File: config.mk
export PLATFORM = ihp-sg13g2
export DESIGN_NAME = i2c_master_arbiter
export DESIGN_NICKNAME = d
export VERILOG_FILES = /design/src/rtl/i2c_master_arbiter.sv
export SDC_FILE = /design/constraint.sdc
export NUM_CORES = 1
export LEC_CHECK = 0
export ABC_AREA = 1
export BUFFER_PORTS_ARGS = -buffer_cell sg13g2_buf_2
export CELL_PAD_IN_SITES_DETAIL_PLACEMENT = 0
export CELL_PAD_IN_SITES_GLOBAL_PLACEMENT = 2
export CORE_MARGIN = 35
export CORE_UTILIZATION = 31
export DETAILED_ROUTE_END_ITERATION = 16
export GPL_TIMING_DRIVEN = 0
export PLACE_DENSITY_LB_ADDON = 0.08
export SLEW_MARGIN = 15
export SYNTH_ARGS = -nofsm -noshare
export SYNTH_HDL_FRONTEND = slang
export SYNTH_SLANG_ARGS = --single-unit
File: constraint.sdc
create_clock -name clk -period 3.7 [get_ports clk]
set_input_delay 0.925 -clock clk [delete_from_list [all_inputs] [get_ports clk]]
set_output_delay 0.925 -clock clk [all_outputs]
set_load 0.05 [all_outputs]
File: src/rtl/i2c_master_arbiter.sv
// i2c_master_arbiter: round-robin sharing of one I2C master between two requesters with stall/abort handling
module i2c_master_arbiter #(
    parameter int WD_CYCLES    = 4096,
    parameter int START_CYCLES = 16
) (
    input  logic       clk,
    input  logic       reset,
    input  logic [1:0] req,
    input  logic       req0_rw,
    input  logic       req1_rw,
    input  logic [5:0] req0_nbytes,
    input  logic [5:0] req1_nbytes,
    input  logic [6:0] req0_saddr,
    input  logic [6:0] req1_saddr,
    input  logic [7:0] req0_regaddr,
    input  logic [7:0] req1_regaddr,
    input  logic [7:0] req0_wdata,
    input  logic [7:0] req1_wdata,
    output logic [1:0] gnt,
    output logic [1:0] done,
    output logic [1:0] err,
    output logic [1:0] own_ready,
    output logic       own_ack,
    output logic [7:0] rdata,
    output logic       m_go,
    output logic       m_stop,
    output logic       m_rw,
    output logic [5:0] m_nbytes,
    output logic [6:0] m_saddr,
    output logic [7:0] m_regaddr,
    output logic [7:0] m_wdata,
    input  logic       m_done,
    input  logic       m_ready,
    input  logic       m_ack,
    input  logic [7:0] m_readdata
);
    localparam logic [2:0] IDLE  = 3'd0;
    localparam logic [2:0] GO    = 3'd1;
    localparam logic [2:0] START = 3'd2;
    localparam logic [2:0] RUN   = 3'd3;
    localparam logic [2:0] DRAIN = 3'd4;
    localparam int WW = $clog2(WD_CYCLES + 1);
    localparam int SW = $clog2(START_CYCLES + 1);
    localparam logic [WW-1:0] WD_MAX = WW'(WD_CYCLES - 1);
    localparam logic [SW-1:0] ST_MAX = SW'(START_CYCLES - 1);

    logic [2:0]    state;
    logic          last;
    logic          prev_ready;
    logic [WW-1:0] wd_cnt;
    logic [SW-1:0] start_cnt;
    logic          win;
    logic          owner_req;
    logic          stall;

    // Ties go to whoever was not served last
    assign win       = (req[0] & req[1]) ? ~last : req[1];
    assign owner_req = |(req & gnt);
    assign stall     = (wd_cnt == WD_MAX) && (m_ready == prev_ready);
    assign own_ready = gnt & {2{m_ready}};
    assign own_ack   = |gnt & m_ack;
    assign rdata     = m_readdata;
    assign m_regaddr = gnt[0] ? req0_regaddr : gnt[1] ? req1_regaddr : 8'd0;
    assign m_wdata   = gnt[0] ? req0_wdata : gnt[1] ? req1_wdata : 8'd0;

    always_ff @(posedge clk) begin
        if (reset) begin
            state      <= IDLE;
            last       <= 1'b1;
            gnt        <= '0;
            done       <= '0;
            err        <= '0;
            m_go       <= 1'b0;
            m_stop     <= 1'b0;
            m_rw       <= 1'b0;
            m_nbytes   <= '0;
            m_saddr    <= '0;
            wd_cnt     <= '0;
            start_cnt  <= '0;
            prev_ready <= 1'b0;
        end else begin
            m_go       <= 1'b0;
            m_stop     <= 1'b0;
            done       <= '0;
            err        <= '0;
            prev_ready <= m_ready;
            case (state)
                IDLE: if (m_done && |req) begin
                    gnt      <= win ? 2'b10 : 2'b01;
                    last     <= win;
                    m_rw     <= win ? req1_rw : req0_rw;
                    m_nbytes <= win ? req1_nbytes : req0_nbytes;
                    m_saddr  <= win ? req1_saddr : req0_saddr;
                    state    <= GO;
                end
                GO: begin
                    m_go      <= 1'b1;
                    start_cnt <= '0;
                    state     <= START;
                end
                START: if (!m_done) begin
                    wd_cnt <= '0;
                    state  <= RUN;
                end else if (start_cnt == ST_MAX) begin
                    err   <= gnt;
                    gnt   <= '0;
                    state <= IDLE;
                end else begin
                    start_cnt <= start_cnt + 1'b1;
                end
                RUN: if (m_done) begin
                    done  <= gnt;
                    gnt   <= '0;
                    state <= IDLE;
                end else if (!owner_req || stall) begin
                    m_stop <= 1'b1;
                    state  <= DRAIN;
                end else begin
                    wd_cnt <= (m_ready != prev_ready) ? '0 : wd_cnt + 1'b1;
                end
                DRAIN: if (m_done) begin
                    err   <= gnt;
                    gnt   <= '0;
                    state <= IDLE;
                end
                default: state <= IDLE;
            endcase
        end
    end
endmodule

==> results.cfg, run 1 <==
[detailed_routing]
wl_metal3_mm = 7.29
drt_iter0_drc = 106
drt_wl_total_mm = 14.7
viasPerCell = 5.00
dr.pass1.iters = 4
vias = 2780
drc = 0
avgRoutedWirePerCell_um = 26.4
highest_layer = Metal4
metal2_length_mm = 7.35
ant_nets = 0
metal4_length_um = 48

[sta]
fin_crit_sh_pct = 68.6
rsz0062_at_grt = no
tightest_slew_ns = 0.419
drv_fanout = 0
setup_viol = 0
setup_tns_ns = 0
slew_viol_final = 0
fin_skew_ns = 0.00847
fmax_mhz = 394
hold_viol = 0
period_needed_ns = 2.54
maxSlewHeadroom_pct = 83.3

[logic_synthesis]
avgSynthCellArea_um2 = 13.1
yosys-top-cells-count = nand2_1 (68), inv_1 (49), dfrbpq_1 (45)
synth.most_common_cell = nand2_1
synth_top_area_share_pct = 45.5
synthCells = 370
synth.area.top_cells = dfrbpq_1 (45%), nand2_1 (10%), a21oi_1 (8.0%)
synth-seq-area-share_pct = 45.5
yosys_most_used_dff = dfrbpq_1
ys_warn_count = 1
synthesis.area_um2 = 4850
yosysTopAreaCell = dfrbpq_1
ys_seq_elements = 45
yosysUniqueCellTypes = 23

[die]
initial_core_util_pct = 32.1
die_w_um = 195
die_height_um = 195
rows = 32
die_area_um2 = 38100
nWellTaps = 0
core-area_um2 = 15100
ioPinCount = 124

[critical_path]
ff2ff_setup_slack_ns = 1.66
cp-end-kind = output port
crit_arrival_ns = 1.61
cp.required_ns = 2.77
r2r_cells = 15
setup.worst_path.end = m_wdata[3]
start_kind = flip-flop
critPathMaxFanout = 8
crit_start = gnt[0]$_SDFFE_PP0P_
r2r_start = wd_cnt[0]$_SDFFE_PP0P_
reg2reg_to = wd_cnt[0]$_SDFFE_PP0P_
critPathKind = reg -> out

[global_routing]
grt_max_degree = 9
antenna_found_initial = 0
grt_pass1_wl_mm = 21.8
grt.total_usage_pct = 5.13
grt_pass1_vias = 3043
grt-ovfl-total = 0

[clocking]
cts_tree = built
cts-htree-levels = 3
cts_max_path_buffers = 2
cts_resized = 0
clock_sinks = 45
clock_latency_ns = 0.23
numCtsBuffers = 9
postCtsHoldBufs = 0
cts-root-buf = buf_4
cts_setup_buffers = 0
clk_transition_reported_paths_ns = 0.05

[placed_design]
portBuffers = 115
hpwl_mm = 12.5
gp_congestion = 0.573
dpl-instance-area_um2 = 6320

[finish]
areaGrowthSynthToFinish_pct = 33.4
num_antenna_cells = 0
drive_gt1_share_pct = 25.9
final_area_um2 = 6470
finalNetCount = 630

[min_path]
hp-class = reg -> reg
holdPathStages = 1

[pwr]
peakVddDrop_mv = 5.07
power.leakage_nw = 556
powerDensity_nw_per_um2 = 256

[run]
drv_cap = 0

[run_status]
status = finished, final reports clean
[report_power, final]
part           internal (W)  switching (W)
clock             0.0000921       0.000116
combinational      0.000189       0.000429
sequential         0.000791      0.0000402
total               0.00107       0.000585
[logic make-up (layout without fill, tap and decap cells)]
family	after synthesis	in the layout	share of synthesized area [%]
AO/OA/AOI/OAI	86	86	16.2
XOR/XNOR	3	3	0.898
buffers and inverters	73	215	9.58
flip-flops	45	45	45.5
other	1	45	0.150
AND/OR/NAND/NOR	162	162	27.7
[layer usage]
layer	vias up	GRT usage (%)
Metal1	1547	-
Metal2	1215	11.3
Metal3	18	9.34
Metal4	0	0
Metal5	-	0
[worst min path at each step]
stage	end	slack (ns)	startpoint
floorplan	start_cnt[4]$_SDFFE_PP0P_	0.26	start_cnt[4]$_SDFFE_PP0P_
global placement	start_cnt[4]$_SDFFE_PP0P_	0.27	start_cnt[4]$_SDFFE_PP0P_
detailed placement	start_cnt[4]$_SDFFE_PP0P_	0.27	start_cnt[4]$_SDFFE_PP0P_
CTS	start_cnt[4]$_SDFFE_PP0P_	0.28	start_cnt[4]$_SDFFE_PP0P_
global route	start_cnt[4]$_SDFFE_PP0P_	0.29	start_cnt[4]$_SDFFE_PP0P_
finish	start_cnt[4]$_SDFFE_PP0P_	0.28	start_cnt[4]$_SDFFE_PP0P_
[critical path, stage by stage, from the launching register on]
cell and delay, ns:
dfrbpq_1 0.19, buf_1 0.10, buf_1 0.16, inv_1 0.12
nand2_1 0.21, buf_1 0.14, buf_1 0.16, o21ai_1 0.13
buf_2 0.18
[per-stage QoR]
step | setup WS (ns) | hold slack [ns] | util [%] | std cells | total power, W
after floorplan | 1.43 | 0.258 | - | 414 | 0.00126
after detailed placement | 1.37 | 0.269 | 41.9 | 544 | 0.00147
after CTS | 1.10 | 0.283 | 42.8 | 556 | 0.00168
after global placement | 1.50 | 0.269 | 41.2 | 529 | 0.00145
final | 1.16 | 0.278 | 42.8 | 556 | 0.00166
after global routing | 0.938 | 0.294 | 42.8 | 556 | 0.00176
[cells in the final DEF (no fill, tap or decap)]
cell type / netlist / final
a21o_1: 1 / 1
a21oi_1: 43 / 43
a22oi_1: 1 / 1
and3_1: 1 / 1
buf_1: 21 / 36
buf_2: 0 / 115
buf_4: 1 / 10
buf_8: 1 / 1
dfrbpq_1: 45 / 45
inv_1: 49 / 52
inv_2: 1 / 1
nand2_1: 68 / 68
nand2_2: 4 / 4
nand2b_1: 6 / 6
nand3_1: 26 / 26
nor2_1: 31 / 31
nor2_2: 10 / 10
nor2b_1: 5 / 5
nor3_1: 6 / 6
nor3_2: 3 / 3
nor4_1: 2 / 2
o21ai_1: 41 / 41
tiehi: 1 / 45
xnor2_1: 3 / 3
[sequential cells by signal, indices dropped and copies added (netlist names)]
name        cells
done            2
err             2
gnt             2
last            1
m_go            1
m_nbytes        6
m_rw            1
m_saddr         7
m_stop          1
prev_ready      1
start_cnt       5
state           3
wd_cnt         13
[layout make-up]
class | count | area (um2)
Fill cell | 1000 | 8630
Sequential cell | 45 | 2200
Multi-Input combinational cell | 251 | 2170
Timing Repair Buffer | 130 | 1150
Tie cell | 45 | 327
Inverter | 50 | 274
Buffer | 23 | 191
Clock buffer | 9 | 131
Clock inverter | 3 | 16.3
(Power assumes the default switching activity.)
==> run 2: changes to the inputs <==
--- a/config.mk
+++ b/config.mk
@@ -10,7 +10,7 @@
 export CELL_PAD_IN_SITES_DETAIL_PLACEMENT = 0
 export CELL_PAD_IN_SITES_GLOBAL_PLACEMENT = 2
 export CORE_MARGIN = 35
-export CORE_UTILIZATION = 31
+export CORE_UTILIZATION = 29
 export DETAILED_ROUTE_END_ITERATION = 16
 export GPL_TIMING_DRIVEN = 0
 export PLACE_DENSITY_LB_ADDON = 0.08
==> constraint.sdc (replaced) <==
create_clock -name clk -period 2.57 [get_ports clk]
set_input_delay 0.6425 -clock clk [delete_from_list [all_inputs] [get_ports clk]]
set_output_delay 0.6425 -clock clk [all_outputs]
set_load 0.05 [all_outputs]
==> run 2 against run 1 <==
Compared with the run above:
- register-to-register slack worse by 1.2 ns
- wire length up 2.8%
- sequential cell count unchanged
- combinational power up 45%
- via count about the same
- global-route usage down 0.097 points
- setup slack worse by 0.81 ns
- sequential power up 44%
- first-iteration DRC count down 26%
- power up 44%
- non-clock buffer count unchanged
- cell count unchanged
- largest power group unchanged
- highest routed layer unchanged
==> results.cfg, run 2 (synthesis results as in run 1) <==
[run_status]
status = finished, final reports clean

[sta]
tightest_slew_ns = 0.409
hold-worst-slack_ns = 0.286
fin_skew_ns = 0.00586
rsz0062_at_grt = no
fin_crit_sh_pct = 86.5
hold_viol = 0
setup_tns_ns = 0
setup_viol = 0
maxSlewHeadroom_pct = 83.7
drv_fanout = 0
slew_viol_final = 0
fmax_mhz = 450
period_needed_ns = 2.22

[clocking]
cts_max_path_buffers = 2
cts-root-buf = buf_4
cts_setup_buffers = 0
postCtsHoldBufs = 0
cts-htree-levels = 3
clock_sinks = 45
cts_tree = built
clock_latency_ns = 0.23
clk_transition_reported_paths_ns = 0.05
cts_resized = 0
numCtsBuffers = 9

[run]
drv_cap = 0

[global_routing]
grt_max_degree = 9
grt_pass1_vias = 2965
grt.total_usage_pct = 5.03
antenna_found_initial = 0
grt-ovfl-total = 0
grt_pass1_wl_mm = 21.5

[finish]
fin_cells = 556
num_antenna_cells = 0
top_register = wd_cnt
drive_gt1_share_pct = 25.9
nFillCells = 1102
finalNetCount = 630
final_cell_mix = buf_2 (115), nand2_1 (68), inv_1 (52), dfrbpq_1 (45), tiehi (45)
areaGrowthSynthToFinish_pct = 33.4
top_regs = wd_cnt (13), m_saddr (7), m_nbytes (6)
layout_commonest_cell = buf_2
largest_reg_flops = 13

[detailed_routing]
ant_nets = 0
drt_iter0_drc = 78
drc = 0
vias = 2782
avgRoutedWirePerCell_um = 27.2
drt_wl_total_mm = 15.1
dr.pass1.iters = 4
viasPerCell = 5.00

[pwr]
power.leakage_nw = 615
powerDensity_nw_per_um2 = 370
peakVddDrop_mv = 4.54

[die]
initial_core_util_pct = 30.1
rows = 33
ioPinCount = 124
die_height_um = 199
die_area_um2 = 39700
core-area_um2 = 16100
nWellTaps = 0
die_w_um = 199

[critical_path]
crit_start = gnt[0]$_SDFFE_PP0P_
critPathMaxFanout = 8
setup.worst_path.end = m_regaddr[6]
r2r_cells = 15
reg2reg_to = wd_cnt[1]$_SDFFE_PP0P_
start_kind = flip-flop
ff2ff_setup_slack_ns = 0.51
crit_arrival_ns = 1.58
critPathKind = reg -> out
cp-end-kind = output port
r2r_start = wd_cnt[1]$_SDFFE_PP0P_
cp.required_ns = 1.93

[placed_design]
hpwl_mm = 12.8
gp_congestion = 0.575
portBuffers = 115
dp.cells = 544

[min_path]
hp-class = reg -> reg
run 2: cell counts in the layout (fill, tap and decap cells not counted):
Identical to the previous run, type by type.
run 2: critical path, stage by stage (launching register included):
cell and delay, ns:
dfrbpq_1 0.20, buf_1 0.09, buf_1 0.15, inv_1 0.11, nand2_1 0.21, buf_1 0.14, buf_1 0.15, o21ai_1 0.12
buf_2 0.18
run 2: area by class of cell:
class	instances	area (um2)	share of cell area (%)
sequential	45	2200	34.1
inverter	50	274	4.24
multi-input combinational	251	2170	33.6
clock inverter	3	16.3	0.252
clock buffer	9	131	2.02
tie	45	327	5.05
buffer	23	191	2.95
timing repair buffer	130	1150	17.8
run 2: stage by stage:
step / total power (W) / util (%) / setup slack (ns) / cell area [um2]
5_1_grt: 0.00254 / 40.2 / 0.134 / 6470
4_1_cts: 0.00243 / 40.2 / 0.275 / 6470
3_3_place_gp: 0.00209 / 38.6 / 0.695 / 6210
2_1_floorplan: 0.00181 / - / 0.646 / 5170
6_report: 0.00239 / 40.2 / 0.346 / 6470
3_5_place_dp: 0.00212 / 39.2 / 0.502 / 6320
run 2: how the worst min path moves through the flow:
stage	start	to	slack (ns)	cells after the start
final	start_cnt[4]$_SDFFE_PP0P_	start_cnt[4]$_SDFFE_PP0P_	0.29	1
after floorplan	start_cnt[4]$_SDFFE_PP0P_	start_cnt[4]$_SDFFE_PP0P_	0.26	1
after detailed placement	start_cnt[4]$_SDFFE_PP0P_	start_cnt[4]$_SDFFE_PP0P_	0.28	1
after CTS	start_cnt[4]$_SDFFE_PP0P_	start_cnt[4]$_SDFFE_PP0P_	0.30	1
after global placement	start_cnt[4]$_SDFFE_PP0P_	start_cnt[4]$_SDFFE_PP0P_	0.27	1
after global routing	start_cnt[4]$_SDFFE_PP0P_	start_cnt[4]$_SDFFE_PP0P_	0.31	1
run 2: routing by layer:
metal	global-route usage, %	wire length (um)	vias up
Metal1	-	-	1540
Metal2	10.4	7080	1228
Metal3	9.71	7960	14
Metal4	0	54	0
Metal5	0	0	-
run 2: where the power goes:
| group | internal, W | total, W | switching, W |
|---|---|---|---|
| registers | 0.00114 | 0.00120 | 0.0000586 |
| logic | 0.000273 | 0.000895 | 0.000622 |
| clock network | 0.000133 | 0.000301 | 0.000168 |
==> run 3: changes to the inputs <==
--- a/config.mk
+++ b/config.mk
@@ -6,12 +6,12 @@
 export NUM_CORES = 1
 export LEC_CHECK = 0
 export ABC_AREA = 1
-export BUFFER_PORTS_ARGS = -buffer_cell sg13g2_buf_2
 export CELL_PAD_IN_SITES_DETAIL_PLACEMENT = 0
 export CELL_PAD_IN_SITES_GLOBAL_PLACEMENT = 2
 export CORE_MARGIN = 35
-export CORE_UTILIZATION = 29
+export CORE_UTILIZATION = 36
 export DETAILED_ROUTE_END_ITERATION = 16
+export DONT_BUFFER_PORTS = 1
 export GPL_TIMING_DRIVEN = 0
 export PLACE_DENSITY_LB_ADDON = 0.08
 export SLEW_MARGIN = 15
==> run 3 against run 2 <==
Compared with the run above:
- setup slack worse by 0.14 ns
- cell count down 21%
- clock power down 2%
- sequential power up 12%
- count of clock-buffer cells in the layout unchanged
- sequential cell count unchanged
- critical path depth down 1
- clock skew up 0.00079 ns
- register-to-register slack better by 0.03 ns
- critical endpoint is now m_wdata[4]
- largest cell class unchanged
==> results.cfg, run 3 (synthesis results as in run 1) <==
[die]
rows = 29
initial_core_util_pct = 38.2
nWellTaps = 0
die_w_um = 186
ioPinCount = 124
die_height_um = 186
die_area_um2 = 34600
core-area_um2 = 12700

[critical_path]
crit_path_cell_trace = buf_1, buf_2, inv_1, nand2_2, buf_1, buf_1, o21ai_1
crit_arrival_ns = 1.72
cpPeakStageDelay_ns = 0.49
cp-end-kind = output port
start_kind = flip-flop
critPathKind = reg -> out
cp.required_ns = 1.93
slowest_stage = o21ai_1
critPathMaxFanout = 8
cpMostUsedCell = buf_1
cp_num_buf_inv = 5
critical_path.top_delay_family = buffers and inverters

[detailed_routing]
dr.pass1.iters = 4
avgRoutedWirePerCell_um = 30.2
drt_iter0_drc = 64
ant_nets = 0
drc = 0
metal4_length_um = 26
vias = 2366
metal2_length_mm = 6.46
drt_wl_total_mm = 13.3
viasPerCell = 5.37
highest_layer = Metal4
wl_metal3_mm = 6.84

[global_routing]
antenna_found_initial = 0
grt-ovfl-total = 0
grt_pass1_wl_mm = 18.7
grt_max_degree = 9
grt_pass1_vias = 2475
grt.total_usage_pct = 5.07

[finish]
nFillCells = 844
areaGrowthSynthToFinish_pct = 12.0
largest_reg_flops = 13
top_register = wd_cnt
seq_area_um2 = 2210
final_cell_mix = nand2_1 (67), inv_1 (52), tiehi (45), dfrbpq_1 (44), a21oi_1 (43)
finalNetCount = 515
num_antenna_cells = 0
layout_commonest_cell = nand2_1
multi_input_area_um2 = 2180
drive_gt1_share_pct = 7.26
top_regs = wd_cnt (13), m_saddr (7), m_nbytes (6)

[run]
drv_cap = 0

[clocking]
cts-htree-levels = 3
clk_transition_reported_paths_ns = 0.05
cts_max_path_buffers = 2
clock_sinks = 45
cts-root-buf = buf_4
postCtsHoldBufs = 0
numCtsBuffers = 9
cts_tree = built
clock_latency_ns = 0.23

[placed_design]
hpwl_mm = 11.3
gp_congestion = 0.594
pre_cts_ws_ns = 0.221
portBuffers = 0

[sta]
maxSlewHeadroom_pct = 76.4
rsz0062_at_grt = no
fmax_mhz = 423
period_needed_ns = 2.36
slew_viol_final = 0
setup_tns_ns = 0
setup_viol = 0
fin_crit_sh_pct = 92.0
fin_skew_ns = 0.00664
hold_viol = 0
tightest_slew_ns = 0.591
drv_fanout = 0
worst_slack_ns = 0.206

[pwr]
peakVddDrop_mv = 4.99
powerDensity_nw_per_um2 = 416
power.leakage_nw = 459

[min_path]
hp-class = reg -> reg

[run_status]
status = finished, final reports clean
## run 3: cell count changes in the layout (fill, tap and decap cells not counted), sizes merged
| cell | delta |
|---|---|
| buf | -115 |
## run 3: timing repair
item | 4_1_cts | 5_1_grt
setup endpoints to repair | 8 | 8
setup buffers | 0 | 0
pin swaps | 1 | 1
resized for setup | 1 | 2
## run 3: report_power, final
| part | internal [W] | switching (W) |
|---|---|---|
| Clock | 0.000132 | 0.000163 |
| Sequential | 0.00114 | 0.000200 |
| Combinational | 0.000177 | 0.000444 |
## run 3: layout make-up
| cell class | instances | area share [%] |
|---|---|---|
| Timing Repair Buffer | 15 | 2.04 |
| Clock inverter | 3 | 0.301 |
| Clock buffer | 9 | 2.40 |
| Multi-Input combinational cell | 251 | 40.1 |
| Inverter | 50 | 5.04 |
| Buffer | 23 | 3.51 |
| Sequential cell | 45 | 40.6 |
| Tie cell | 45 | 6.01 |
## run 3: path summary, 6_finish.rpt
kind	from	end	slack, ns	cells after the start
worst max-delay path	gnt[0]$_SDFFE_PP0P_	m_wdata[4]	0.21	7
worst min-delay path	start_cnt[4]$_SDFFE_PP0P_	start_cnt[4]$_SDFFE_PP0P_	0.28	1
worst max register to register	wd_cnt[1]$_SDFFE_PP0P_	wd_cnt[1]$_SDFFE_PP0P_	0.54	15
worst min register to register	start_cnt[4]$_SDFFE_PP0P_	start_cnt[4]$_SDFFE_PP0P_	0.28	1
## run 3: metal layers
| metal | global-route usage (%) | vias up |
|---|---|---|
| Metal3 | 9.15 | 10 |
| Metal5 | 0 | - |
| Metal2 | 11.3 | 1047 |
| Metal4 | 0 | 0 |
| Metal1 | - | 1309 |
## run 3: stage by stage
stage / total power [W] / cells / util (%) / area, um2 / hold slack, ns
2_1_floorplan: 0.00181 / 414 / - / 5170 / 0.258
3_3_place_gp: 0.00196 / 414 / 40.8 / 5170 / 0.269
3_5_place_dp: 0.00198 / 429 / 41.6 / 5280 / 0.269
4_1_cts: 0.00228 / 441 / 42.8 / 5430 / 0.283
5_1_grt: 0.00239 / 441 / 42.8 / 5430 / 0.312
6_report: 0.00226 / 441 / 42.8 / 5430 / 0.279
